==> config.mk <==
export PLATFORM = ihp-sg13g2
export DESIGN_NAME = counter_universal_wrap_flat
export DESIGN_NICKNAME = d
export VERILOG_FILES = /design/src/rtl/counter_universal_wrap_if.sv /design/src/rtl/counter_universal_wrap.sv /design/src/flat_wrapper.sv
export SDC_FILE = /design/constraint.sdc
export NUM_CORES = 1
export LEC_CHECK = 0
export BUFFER_PORTS_ARGS = -buffer_cell sg13g2_buf_2
export CORE_UTILIZATION = 56
export CTS_BUF_LIST = sg13g2_buf_16
export DETAILED_ROUTE_END_ITERATION = 10
export GPL_TIMING_DRIVEN = 1
export PLACE_DENSITY = 0.81
export SLEW_MARGIN = 20
export SYNTH_ARGS = -nofsm -noshare
export SYNTH_HDL_FRONTEND = slang
export SYNTH_SLANG_ARGS = --single-unit
==> constraint.sdc <==
create_clock -name C -period 1.6 [get_ports C]
set_clock_uncertainty 0.15 [all_clocks]
set_input_delay 0.08 -clock C [delete_from_list [all_inputs] [get_ports C]]
set_output_delay 0.08 -clock C [all_outputs]
set_load 0.005 [all_outputs]
==> src/rtl/counter_universal_wrap_if.sv <==
`default_nettype none
// ============================================================================
// Module      : counter_universal_wrap_if
// Description : Control/data bundle for the universal wrap counter.
// Revision    : 1.0 - initial release
// ============================================================================
interface counter_universal_wrap_if #(
    parameter int WIDTH = 8
);
    logic             en;
    logic             l;
    logic             lw;
    logic             inc;
    logic             dec;
    logic             shl;
    logic             shr;
    logic             rot;
    logic             sin;
    logic [WIDTH-1:0] d;
    logic [WIDTH-1:0] q;
    logic [WIDTH-1:0] wl_q;
    logic             wrap;
    logic             sout;
    logic             zero;
    logic             at_lim;

    modport master (
        output en, l, lw, inc, dec, shl, shr, rot, sin, d,
        input  q, wl_q, wrap, sout, zero, at_lim
    );

    modport slave (
        input  en, l, lw, inc, dec, shl, shr, rot, sin, d,
        output q, wl_q, wrap, sout, zero, at_lim
    );
endinterface
`default_nettype wire

==> src/rtl/counter_universal_wrap.sv <==
`default_nettype none
// ============================================================================
// Module      : counter_universal_wrap
// Description : N-bit load/inc/dec/shift counter with programmable wrap limit.
// Revision    : 1.0 - initial release
// ============================================================================
module counter_universal_wrap #(
    parameter int               WIDTH   = 8,
    parameter logic [WIDTH-1:0] LIM_RST = {WIDTH{1'b1}}
) (
    input  wire logic              C,
    input  wire logic              R,
    counter_universal_wrap_if.slave bus
);

    localparam logic [WIDTH-1:0] c_zero = '0;
    localparam logic [WIDTH-1:0] c_one  = WIDTH'(1);

    logic [WIDTH-1:0] r_q;
    logic [WIDTH-1:0] r_wl;
    logic             r_wrap;
    logic             r_sout;

    always_ff @(posedge C) begin
        if (R) begin
            r_q    <= c_zero;
            r_wl   <= LIM_RST;
            r_wrap <= 1'b0;
            r_sout <= 1'b0;
        end else begin
            // The limit update never affects this cycle's Q comparisons,
            // which still see the old r_wl.
            if (bus.lw) begin
                r_wl <= bus.d;
            end
            r_wrap <= 1'b0;
            if (bus.en) begin
                if (bus.l) begin
                    r_q <= bus.d;
                end else if (bus.inc) begin
                    if (r_q >= r_wl) begin
                        r_q    <= c_zero;
                        r_wrap <= 1'b1;
                    end else begin
                        r_q <= r_q + c_one;
                    end
                end else if (bus.dec) begin
                    if (r_q == c_zero) begin
                        r_q    <= r_wl;
                        r_wrap <= 1'b1;
                    end else begin
                        r_q <= r_q - c_one;
                    end
                end else if (bus.shl) begin
                    r_q    <= {r_q[WIDTH-2:0], (bus.rot ? r_q[WIDTH-1] : bus.sin)};
                    r_sout <= r_q[WIDTH-1];
                end else if (bus.shr) begin
                    r_q    <= {(bus.rot ? r_q[0] : bus.sin), r_q[WIDTH-1:1]};
                    r_sout <= r_q[0];
                end
            end
        end
    end

    assign bus.q      = r_q;
    assign bus.wl_q   = r_wl;
    assign bus.wrap   = r_wrap;
    assign bus.sout   = r_sout;
    assign bus.zero   = (r_q == c_zero);
    assign bus.at_lim = (r_q == r_wl);

endmodule
`default_nettype wire

==> src/flat_wrapper.sv <==
// flat-port wrapper written by rule: the top's interface ports become plain ports
module counter_universal_wrap_flat 
#(
    parameter int               WIDTH   = 8,
    parameter logic [WIDTH-1:0] LIM_RST = {WIDTH{1'b1}}
)
  (C, R, bus_en, bus_l, bus_lw, bus_inc, bus_dec, bus_shl, bus_shr, bus_rot, bus_sin, bus_d, bus_q, bus_wl_q, bus_wrap, bus_sout, bus_zero, bus_at_lim);
  counter_universal_wrap_if #(.WIDTH(WIDTH)) bus_i ();
  input  wire logic C;
  input  wire logic R;
  input wire logic [$bits(bus_i.en)-1:0] bus_en;
  input wire logic [$bits(bus_i.l)-1:0] bus_l;
  input wire logic [$bits(bus_i.lw)-1:0] bus_lw;
  input wire logic [$bits(bus_i.inc)-1:0] bus_inc;
  input wire logic [$bits(bus_i.dec)-1:0] bus_dec;
  input wire logic [$bits(bus_i.shl)-1:0] bus_shl;
  input wire logic [$bits(bus_i.shr)-1:0] bus_shr;
  input wire logic [$bits(bus_i.rot)-1:0] bus_rot;
  input wire logic [$bits(bus_i.sin)-1:0] bus_sin;
  input wire logic [$bits(bus_i.d)-1:0] bus_d;
  output wire logic [$bits(bus_i.q)-1:0] bus_q;
  output wire logic [$bits(bus_i.wl_q)-1:0] bus_wl_q;
  output wire logic [$bits(bus_i.wrap)-1:0] bus_wrap;
  output wire logic [$bits(bus_i.sout)-1:0] bus_sout;
  output wire logic [$bits(bus_i.zero)-1:0] bus_zero;
  output wire logic [$bits(bus_i.at_lim)-1:0] bus_at_lim;
  assign bus_i.en = bus_en;
  assign bus_i.l = bus_l;
  assign bus_i.lw = bus_lw;
  assign bus_i.inc = bus_inc;
  assign bus_i.dec = bus_dec;
  assign bus_i.shl = bus_shl;
  assign bus_i.shr = bus_shr;
  assign bus_i.rot = bus_rot;
  assign bus_i.sin = bus_sin;
  assign bus_i.d = bus_d;
  assign bus_q = bus_i.q;
  assign bus_wl_q = bus_i.wl_q;
  assign bus_wrap = bus_i.wrap;
  assign bus_sout = bus_i.sout;
  assign bus_zero = bus_i.zero;
  assign bus_at_lim = bus_i.at_lim;
  counter_universal_wrap #(.WIDTH(WIDTH), .LIM_RST(LIM_RST)) u_core (.C(C), .R(R), .bus(bus_i));
endmodule
; Word level (Yosys, flattened, before mapping)
; Index checks and enable logic that the tools add are counted.
[totals]
register_bits = 18
in_bits = 19
out_inout_bits = 20
elab_cells = 33
[classes]
n_addsub = 2
n_lt_le_gt_ge = 1
eq_ne = 1
muxes = 15
bitwise_logic = 4
reduce_logical = 6
[op_table]
columns = op, count
row1 = 2-to-1 mux 8 bit, 7
row2 = "adder 8 x 1 -> 8 bit, second input constant", 1
row3 = == test 8 bit, 1
row4 = >= comparator 8 bit, 1
row5 = logical NOT 8 bit, 1
row6 = 2-to-1 mux 1 bit, 8
row7 = "subtractor 8 x 1 -> 8 bit, second input constant", 1
row8 = AND reduction 5 bit, 1
row9 = nonzero test 5 bit, 1
row10 = NOT 1 bit, 4
row11 = OR reduction 3 bit, 1
row12 = AND reduction 2 bit, 1
row13 = nonzero test 2 bit, 1

; Longest topological paths before layout
; Gate-level depths: netlist of the first run.
[depth]
word_depth = 6
depth_mapped = 7
mapped_depth_nobuf = 6

; Worst setup path before layout of the first run
; Ideal clock, no wire load.
[synth_timing]
path_kind = reg2reg
from = reg u_core.r_q[0], in the netlist u_core.bus.q[0]
to = reg u_core.r_q[5], in the netlist u_core.bus.q[5]
setup_time_ns = 0.128
arrival_time_ns = 1.036
t_required_ns = 1.322
slack_ns = 0.286
stages_incl_launch_ff = 7
path_buffers = 0
period_less_slack_ns = 1.314
path_cell_list = dfrbpq_1 > nor4_2 > nand2_2 > mux2_1 > a221oi_1 > or4_1 > o21ai_1
[synth_between]
elab_chain_len = 5
word_cells_on_any_way = 9
cone_classes = 2 x add/sub / 1 x order compare / 5 x mux / 1 x reduce/logical
[synth_rtl]
columns = item, line_no
row1 = from (decl), counter_universal_wrap.sv:19  ; logic [WIDTH-1:0] r_q;
row2 = from (signal assigned), counter_universal_wrap.sv:26  ; r_q <= c_zero;
row3 = from (signal assigned), counter_universal_wrap.sv:39  ; r_q <= bus.d;
row4 = from (signal assigned), counter_universal_wrap.sv:42  ; r_q <= c_zero;
row5 = subtractor 8 x 1 -> 8 bit or logical NOT 8 bit (tied branches), "counter_universal_wrap.sv:52, counter_universal_wrap.sv:48"
row6 = 2-to-1 mux 8 bit, counter_universal_wrap.sv:48  ; if (r_q == c_zero) begin
row7 = 2-to-1 mux 8 bit, counter_universal_wrap.sv:47  ; end else if (bus.dec) begin
row8 = 2-to-1 mux 8 bit *, counter_universal_wrap.sv:40  ; end else if (bus.inc) begin
row9 = 2-to-1 mux 8 bit *, counter_universal_wrap.sv:38  ; if (bus.l) begin
; Every way passes the cells marked *; elsewhere a longest branch is shown, timed or not.
; A chain may end at the register's enable or synchronous reset.

; Final worst setup path of the first run
[layout_timing]
from = reg u_core.r_q[0], in the netlist u_core.bus.q[0]
to = reg u_core.r_q[6], in the netlist u_core.bus.q[6]
; The elaborated chain is that of the path after synthesis.

==> flow_summary.toml, run 1 <==
[status]
run_status = "complete, no violations"

[sta]
setup_viol = 0
fanout_violations = 0
final_cycle_utilization_of_the_critical_path_pct = 91.3
hold_viol = 0
finalWorstPathRequiredPeriod_ns = 1.46
final_slew_violations = 0
achievable_clock_frequency_ghz = 0.685
setup_tns_final_ns = 0
slew_headroom_pct = 89.3
worst_slew_pin_slew_ns = 0.268
grt_setup_unrepaired = "false"
setup_ws_ns = 0.140

[floorplanning]
design.core.area_mm2 = 0.00493
die_y_um = 108
floorplan.io_pins = 39
num_rows = 18
initial_core_utilization_pct = 60.2
dieWidth_um = 108
number_of_tapcells = 0
dieArea_mm2 = 0.0116

[routing]
routed_wl_mm = 7.30
metal4RoutedLength_um = 488
metal3RoutedLength_mm = 3.18
detail_route.wl_per_cell_um = 24.5
drc = 0
detail_route.first_pass.iterations = 4
drtIter0Drc = 145
detail_route.wirelength.metal2_mm = 3.58
top_layer_used = "Metal5"
antenna_violating_nets_post_route = 0
drt-vias-per-instance = 6.19
vias = 1846

[pwr]
power.density_mw_per_mm2 = 422
net-switching-power_uw = 356
clkPwrFrac_pct = 39.4
static-leakage-power_nw = 93.9
p_sw_share_pct = 22.6
ir_drop_worst_vdd_mv = 3.05
p_int_mw = 1.22
sequentialPowerShare_pct = 41.5
power.combinational.fraction_pct = 19.1

[synth]
synthesis.yosys.warnings = 1
number_of_standard_cells_after_synthesis = 225
mappedNetlistArea_mm2 = 0.00297
ys_seq_elements = 18
synth_area_leader_cell = "dfrbpq_1"
synth.area.top_cells = "dfrbpq_1 30%, o21ai_1 7.6%, xnor2_1 7.3%"
synth_area_per_cell_um2 = 13.2
synth.top_cell.area_share_pct = 29.7
seq_area_frac_synth_pct = 29.7
synthDistinctLibCells = 33

[worst_setup_path]
critPathKind = "reg -> reg"
worst_setup_path_start_kind = "register"
crit_path_max_fanout = 6
worstPathArrival_ns = 1.30
worst_ep_required_time_ns = 1.44
crit_path_end_kind = "register"

[cts]
cts_tree = "built"
clkSlewWorstSetupHoldPaths_ns = 0.02
insertion_delay_ns = 0.13
tritoncts_num_sinks = 18
ctsLongestPathBuffers = 2
numCtsBuffers = 5
cts_max_level = 2
clock_tree.root_cell = "buf_16"

[global_routing]
first_global_vias = 1811
grtUsageTotal_pct = 9.08
wire_length_of_the_first_global_routing_pass_mm = 11.3
gr-total-overflow = 0
grt_start_max_net_pins = 9
antenna_violations_before_repair = 0

[final_layout]
fraction_of_layout_cells_with_a_size_suffix_above_1_pct = 17.4
fin_nets = 317
leading_cell_types_in_the_layout_fill_and_taps_excluded = "39 x buf_2, 25 x o21ai_1, 23 x buf_1"
commonest_non_fill_non_tap_cell_in_the_layout = "buf_2"
final.fill_count = 251
post-route-util_pct = 75.9
antenna_cells_inserted = 0
syn_to_final_growth_pct = 26.0

[place]
detailedPlacementHpwl_mm = 5.70
gp_routability_congestion = 0.496
place_ws_ns = 0.136
portbufs = 38

[hold_path]
min_path_type = "in -> reg"

[job]
max_cap_viol_count = 0
worst max-delay path, stage by stage (launching register included):
cell      delay, ns
dfrbpq_1       0.23
nor4_2         0.28
nand2_2        0.14
o21ai_1        0.11
nand3_1        0.10
a221oi_1       0.20
a221oi_1       0.12
metrics by stage:
| stage | power, mW | instances | hold slack (ns) | instance area (µm²) |
|---|---|---|---|---|
| 2_1_floorplan | 0.850 | 242 | 0.0851 | 3090 |
| 3_3_place_gp | 0.944 | 289 | 0.0984 | 3470 |
| 3_5_place_dp | 0.949 | 289 | 0.0966 | 3470 |
| 4_1_cts | 1.58 | 297 | 0.0547 | 3730 |
| 5_1_grt | 1.63 | 298 | 0.0676 | 3740 |
| 6_report | 1.58 | 298 | 0.0630 | 3740 |
cell families after synthesis:
kind of cell    count (synthesis)  share of synthesized area, %
flops                          18                          29.7
simple gates                   96                          29.8
compound gates                 56                          18.9
other cells                     1                         0.244
buf+inv                        27                          6.78
mux                            11                          6.72
xor+xnor                       16                          7.82
layout make-up:
class                      instances  area, µm²  area share, %
sequential                        18        882           23.6
multi-input combinational        179       1880           50.3
clock inverter                     2       10.9          0.291
timing repair buffer              63        537           14.4
tie                               18        131           3.49
inverter                          13       70.8           1.89
clock buffer                       5        227           6.06
flip-flops by register name, summed over array words and instances (netlist names):
| signal | count |
|---|---|
| u_core.bus.q | 8 |
| u_core.bus.sout | 1 |
| u_core.bus.wl_q | 8 |
| u_core.bus.wrap | 1 |
path summary, 6_finish.rpt:
| check | start | end | slack [ns] | depth (start not counted) |
|---|---|---|---|---|
| min reg2reg | u_core.bus.sout | u_core.bus.sout | 0.16 | 2 |
| min | bus_d[2] | u_core.bus.wl_q[2] | 0.06 | 3 |
| max | u_core.bus.q[0] | u_core.bus.q[6] | 0.14 | 6 |
| max reg2reg | u_core.bus.q[0] | u_core.bus.q[6] | 0.14 | 6 |
synth_stat cells:
cell type,count
xnor2_1,15
buf_2,3
inv_1,13
and2_1,2
a21oi_2,1
nand3b_1,2
nor4_1,1
mux2_1,11
nand2b_1,7
a21o_1,1
or3_1,1
and3_1,1
a21oi_1,18
xor2_1,1
nor3_1,5
nor2b_1,7
nor2_2,1
buf_4,1
nand4_1,6
or2_1,10
buf_8,1
nor2_1,20
nor4_2,3
nand3_1,9
tiehi,1
or4_1,2
o21ai_1,25
a221oi_1,7
dfrbpq_1,18
nand2_1,17
nand2_2,2
buf_1,9
a22oi_1,4
metal layers:
layer / global-route usage [%] / up-vias
Metal1: - / 930
Metal2: 23.2 / 813
Metal3: 14.2 / 96
Metal4: 0 / 7
Metal5: 0 / -
power by group through the flow:
stage / clock network [mW] / registers, mW / logic [mW]
finish: 0.621 / 0.655 / 0.301
global route: 0.644 / 0.659 / 0.330
CTS: 0.628 / 0.655 / 0.295
detailed placement: 0 / 0.658 / 0.291
global placement: 0 / 0.657 / 0.287
floorplan: 0 / 0.648 / 0.202
what timing repair did:
action	CTS	global route
endpoints found under the setup margin	0	5
hold buffers	1	0
resized for setup	0	2
setup buffers	0	1
hold endpoints to repair	2	0
Power figures use the tool's default switching activity.
==> inputs of run 2 (changes only) <==
--- a/config.mk
+++ b/config.mk
@@ -6,11 +6,12 @@
 export NUM_CORES = 1
 export LEC_CHECK = 0
 export BUFFER_PORTS_ARGS = -buffer_cell sg13g2_buf_2
-export CORE_UTILIZATION = 56
+export CORE_ASPECT_RATIO = 0.8
+export CORE_UTILIZATION = 47
 export CTS_BUF_LIST = sg13g2_buf_16
 export DETAILED_ROUTE_END_ITERATION = 10
 export GPL_TIMING_DRIVEN = 1
-export PLACE_DENSITY = 0.81
+export PLACE_DENSITY = 0.7
 export SLEW_MARGIN = 20
 export SYNTH_ARGS = -nofsm -noshare
 export SYNTH_HDL_FRONTEND = slang
==> run 2 against run 1 <==
Effect of this change: first-iteration DRC count up 13%; largest cell class unchanged; sequential share of layout area about the same; die area up 13%; largest power group unchanged; highest routed layer is now Metal4.
==> flow_summary.toml, run 2 (synthesis results as in run 1) <==
[routing]
routed_wl_mm = 7.15
drc = 0
drtIter0Drc = 164
antenna_violating_nets_post_route = 0
vias = 1830
detail_route.wl_per_cell_um = 23.8
detail_route.first_pass.iterations = 4
drt-vias-per-instance = 6.10

[worst_setup_path]
critical_path.reg2reg.startpoint = "u_core.bus.q[1]"
critical_path_buf_inv_count = 1
critPathKind = "reg -> reg"
r2r.worst_path.cells = 7
crit_path_max_fanout = 6
crit-reg2reg-capture = "u_core.bus.q[6]"
worstPathArrival_ns = 1.32
slowest_library_cell_on_the_worst_path = "nor2_1"
stage_delay_of_the_slowest_cell_on_the_critical_path_ns = 0.20
critical_path.most_common_cell = "nand3_1"
worst_ep_required_time_ns = 1.43
startpoint = "u_core.bus.q[1]"
path_cells = "buf_1, nand3_1, nor2_1, nand3_1, xnor2_1, nand3_1, a221oi_1"
crit_path_end_kind = "register"
critical-path-top-delay-family = "simple AND/OR/NAND/NOR gates"
worst_setup_path_start_kind = "register"
reg2reg_setup_slack_ns = 0.11

[floorplanning]
dieArea_mm2 = 0.0131
number_of_tapcells = 0
floorplan.io_pins = 39
die_y_um = 106
initial_core_utilization_pct = 49.4
dieWidth_um = 124
num_rows = 18
design.core.area_mm2 = 0.00601

[sta]
setup_tns_final_ns = 0
worst_slew_pin_slew_ns = 0.308
fanout_violations = 0
achievable_clock_frequency_ghz = 0.673
setup_viol = 0
finalWorstPathRequiredPeriod_ns = 1.49
hold_viol = 0
final_slew_violations = 0
slew_headroom_pct = 87.7
final_cycle_utilization_of_the_critical_path_pct = 92.8
finalHoldWorstSlack_ns = 0.0464
grt_setup_unrepaired = "false"

[place]
portbufs = 38
placement.cell_area_mm2 = 0.00351
gp_routability_congestion = 0.532
detailedPlacementHpwl_mm = 5.86

[job]
max_cap_viol_count = 0

[global_routing]
first_global_vias = 1838
wire_length_of_the_first_global_routing_pass_mm = 11.3
gr-total-overflow = 0
antenna_violations_before_repair = 0
grt_start_max_net_pins = 9
grtUsageTotal_pct = 7.82

[cts]
cts_repair_resizes = 0
numCtsBuffers = 5
cts_tree = "built"
tritoncts_num_sinks = 18
cts_max_level = 2
clkSlewWorstSetupHoldPaths_ns = 0.02
insertion_delay_ns = 0.13
clock_tree.root_cell = "buf_16"
postCtsSetupBuffers = 0
postCtsHoldBufs = 0
ctsLongestPathBuffers = 2

[final_layout]
fraction_of_layout_cells_with_a_size_suffix_above_1_pct = 17.0
fin_nets = 319
leading_cell_types_in_the_layout_fill_and_taps_excluded = "39 x buf_2, 26 x buf_1, 25 x o21ai_1"
syn_to_final_growth_pct = 26.0
antenna_cells_inserted = 0
final.fill_count = 358
commonest_non_fill_non_tap_cell_in_the_layout = "buf_2"
final_area_mm2 = 0.00374

[hold_path]
worst_hold_path.endpoint = "u_core.bus.q[0]"
min_delay_path_depth = 3
min_path_type = "in -> reg"
hold_path.startpoint = "R"

[pwr]
power.density_mw_per_mm2 = 420
ir_drop_worst_vdd_mv = 10.2
fin_total_pwr_mw = 1.57
static-leakage-power_nw = 157

[status]
run_status = "complete, no violations"
[run 2: how the worst max path moves through the flow]
stage	to	slack, ns	cells after the start
3_5_place_dp	u_core.bus.q[6]	0.15	7
5_1_grt	u_core.bus.q[6]	0.02	7
6_report	u_core.bus.q[6]	0.11	7
3_3_place_gp	u_core.bus.q[6]	0.16	7
4_1_cts	u_core.bus.q[6]	0.14	7
2_1_floorplan	u_core.bus.q[5]	0.29	6
[run 2: worst min-delay path, stage by stage]
cell and delay (ns):
buf_2 0.07, or4_1 0.09, o21ai_1 0.06
[run 2: power breakdown]
part / switching, mW / internal (mW)
Combinational: 0.165 / 0.137
Sequential: 0.0251 / 0.626
Clock: 0.162 / 0.458
Total: 0.352 / 1.22
[run 2: area by class of cell]
type,count,area [µm²],share of cell area [%]
Multi-Input combinational cell,179,1880,50.2
Sequential cell,18,882,23.6
Timing Repair Buffer,65,543,14.5
Clock buffer,5,227,6.06
Tie cell,18,131,3.49
Inverter,13,70.8,1.89
Clock inverter,2,10.9,0.291
[run 2: through the flow]
step | setup WS (ns) | utilization, % | std cells
after floorplan | 0.286 | - | 242
after global placement | 0.159 | 58.3 | 293
after detailed placement | 0.148 | 58.3 | 293
after CTS | 0.141 | 62.3 | 300
after global routing | 0.0171 | 62.3 | 300
final | 0.114 | 62.3 | 300
[run 2: per-layer routing]
layer	track usage (%)	up-vias	wire (µm)
Metal1	-	930	-
Metal2	18.2	836	3260
Metal3	13.5	64	3570
Metal4	0.339	0	327
Metal5	0	-	0
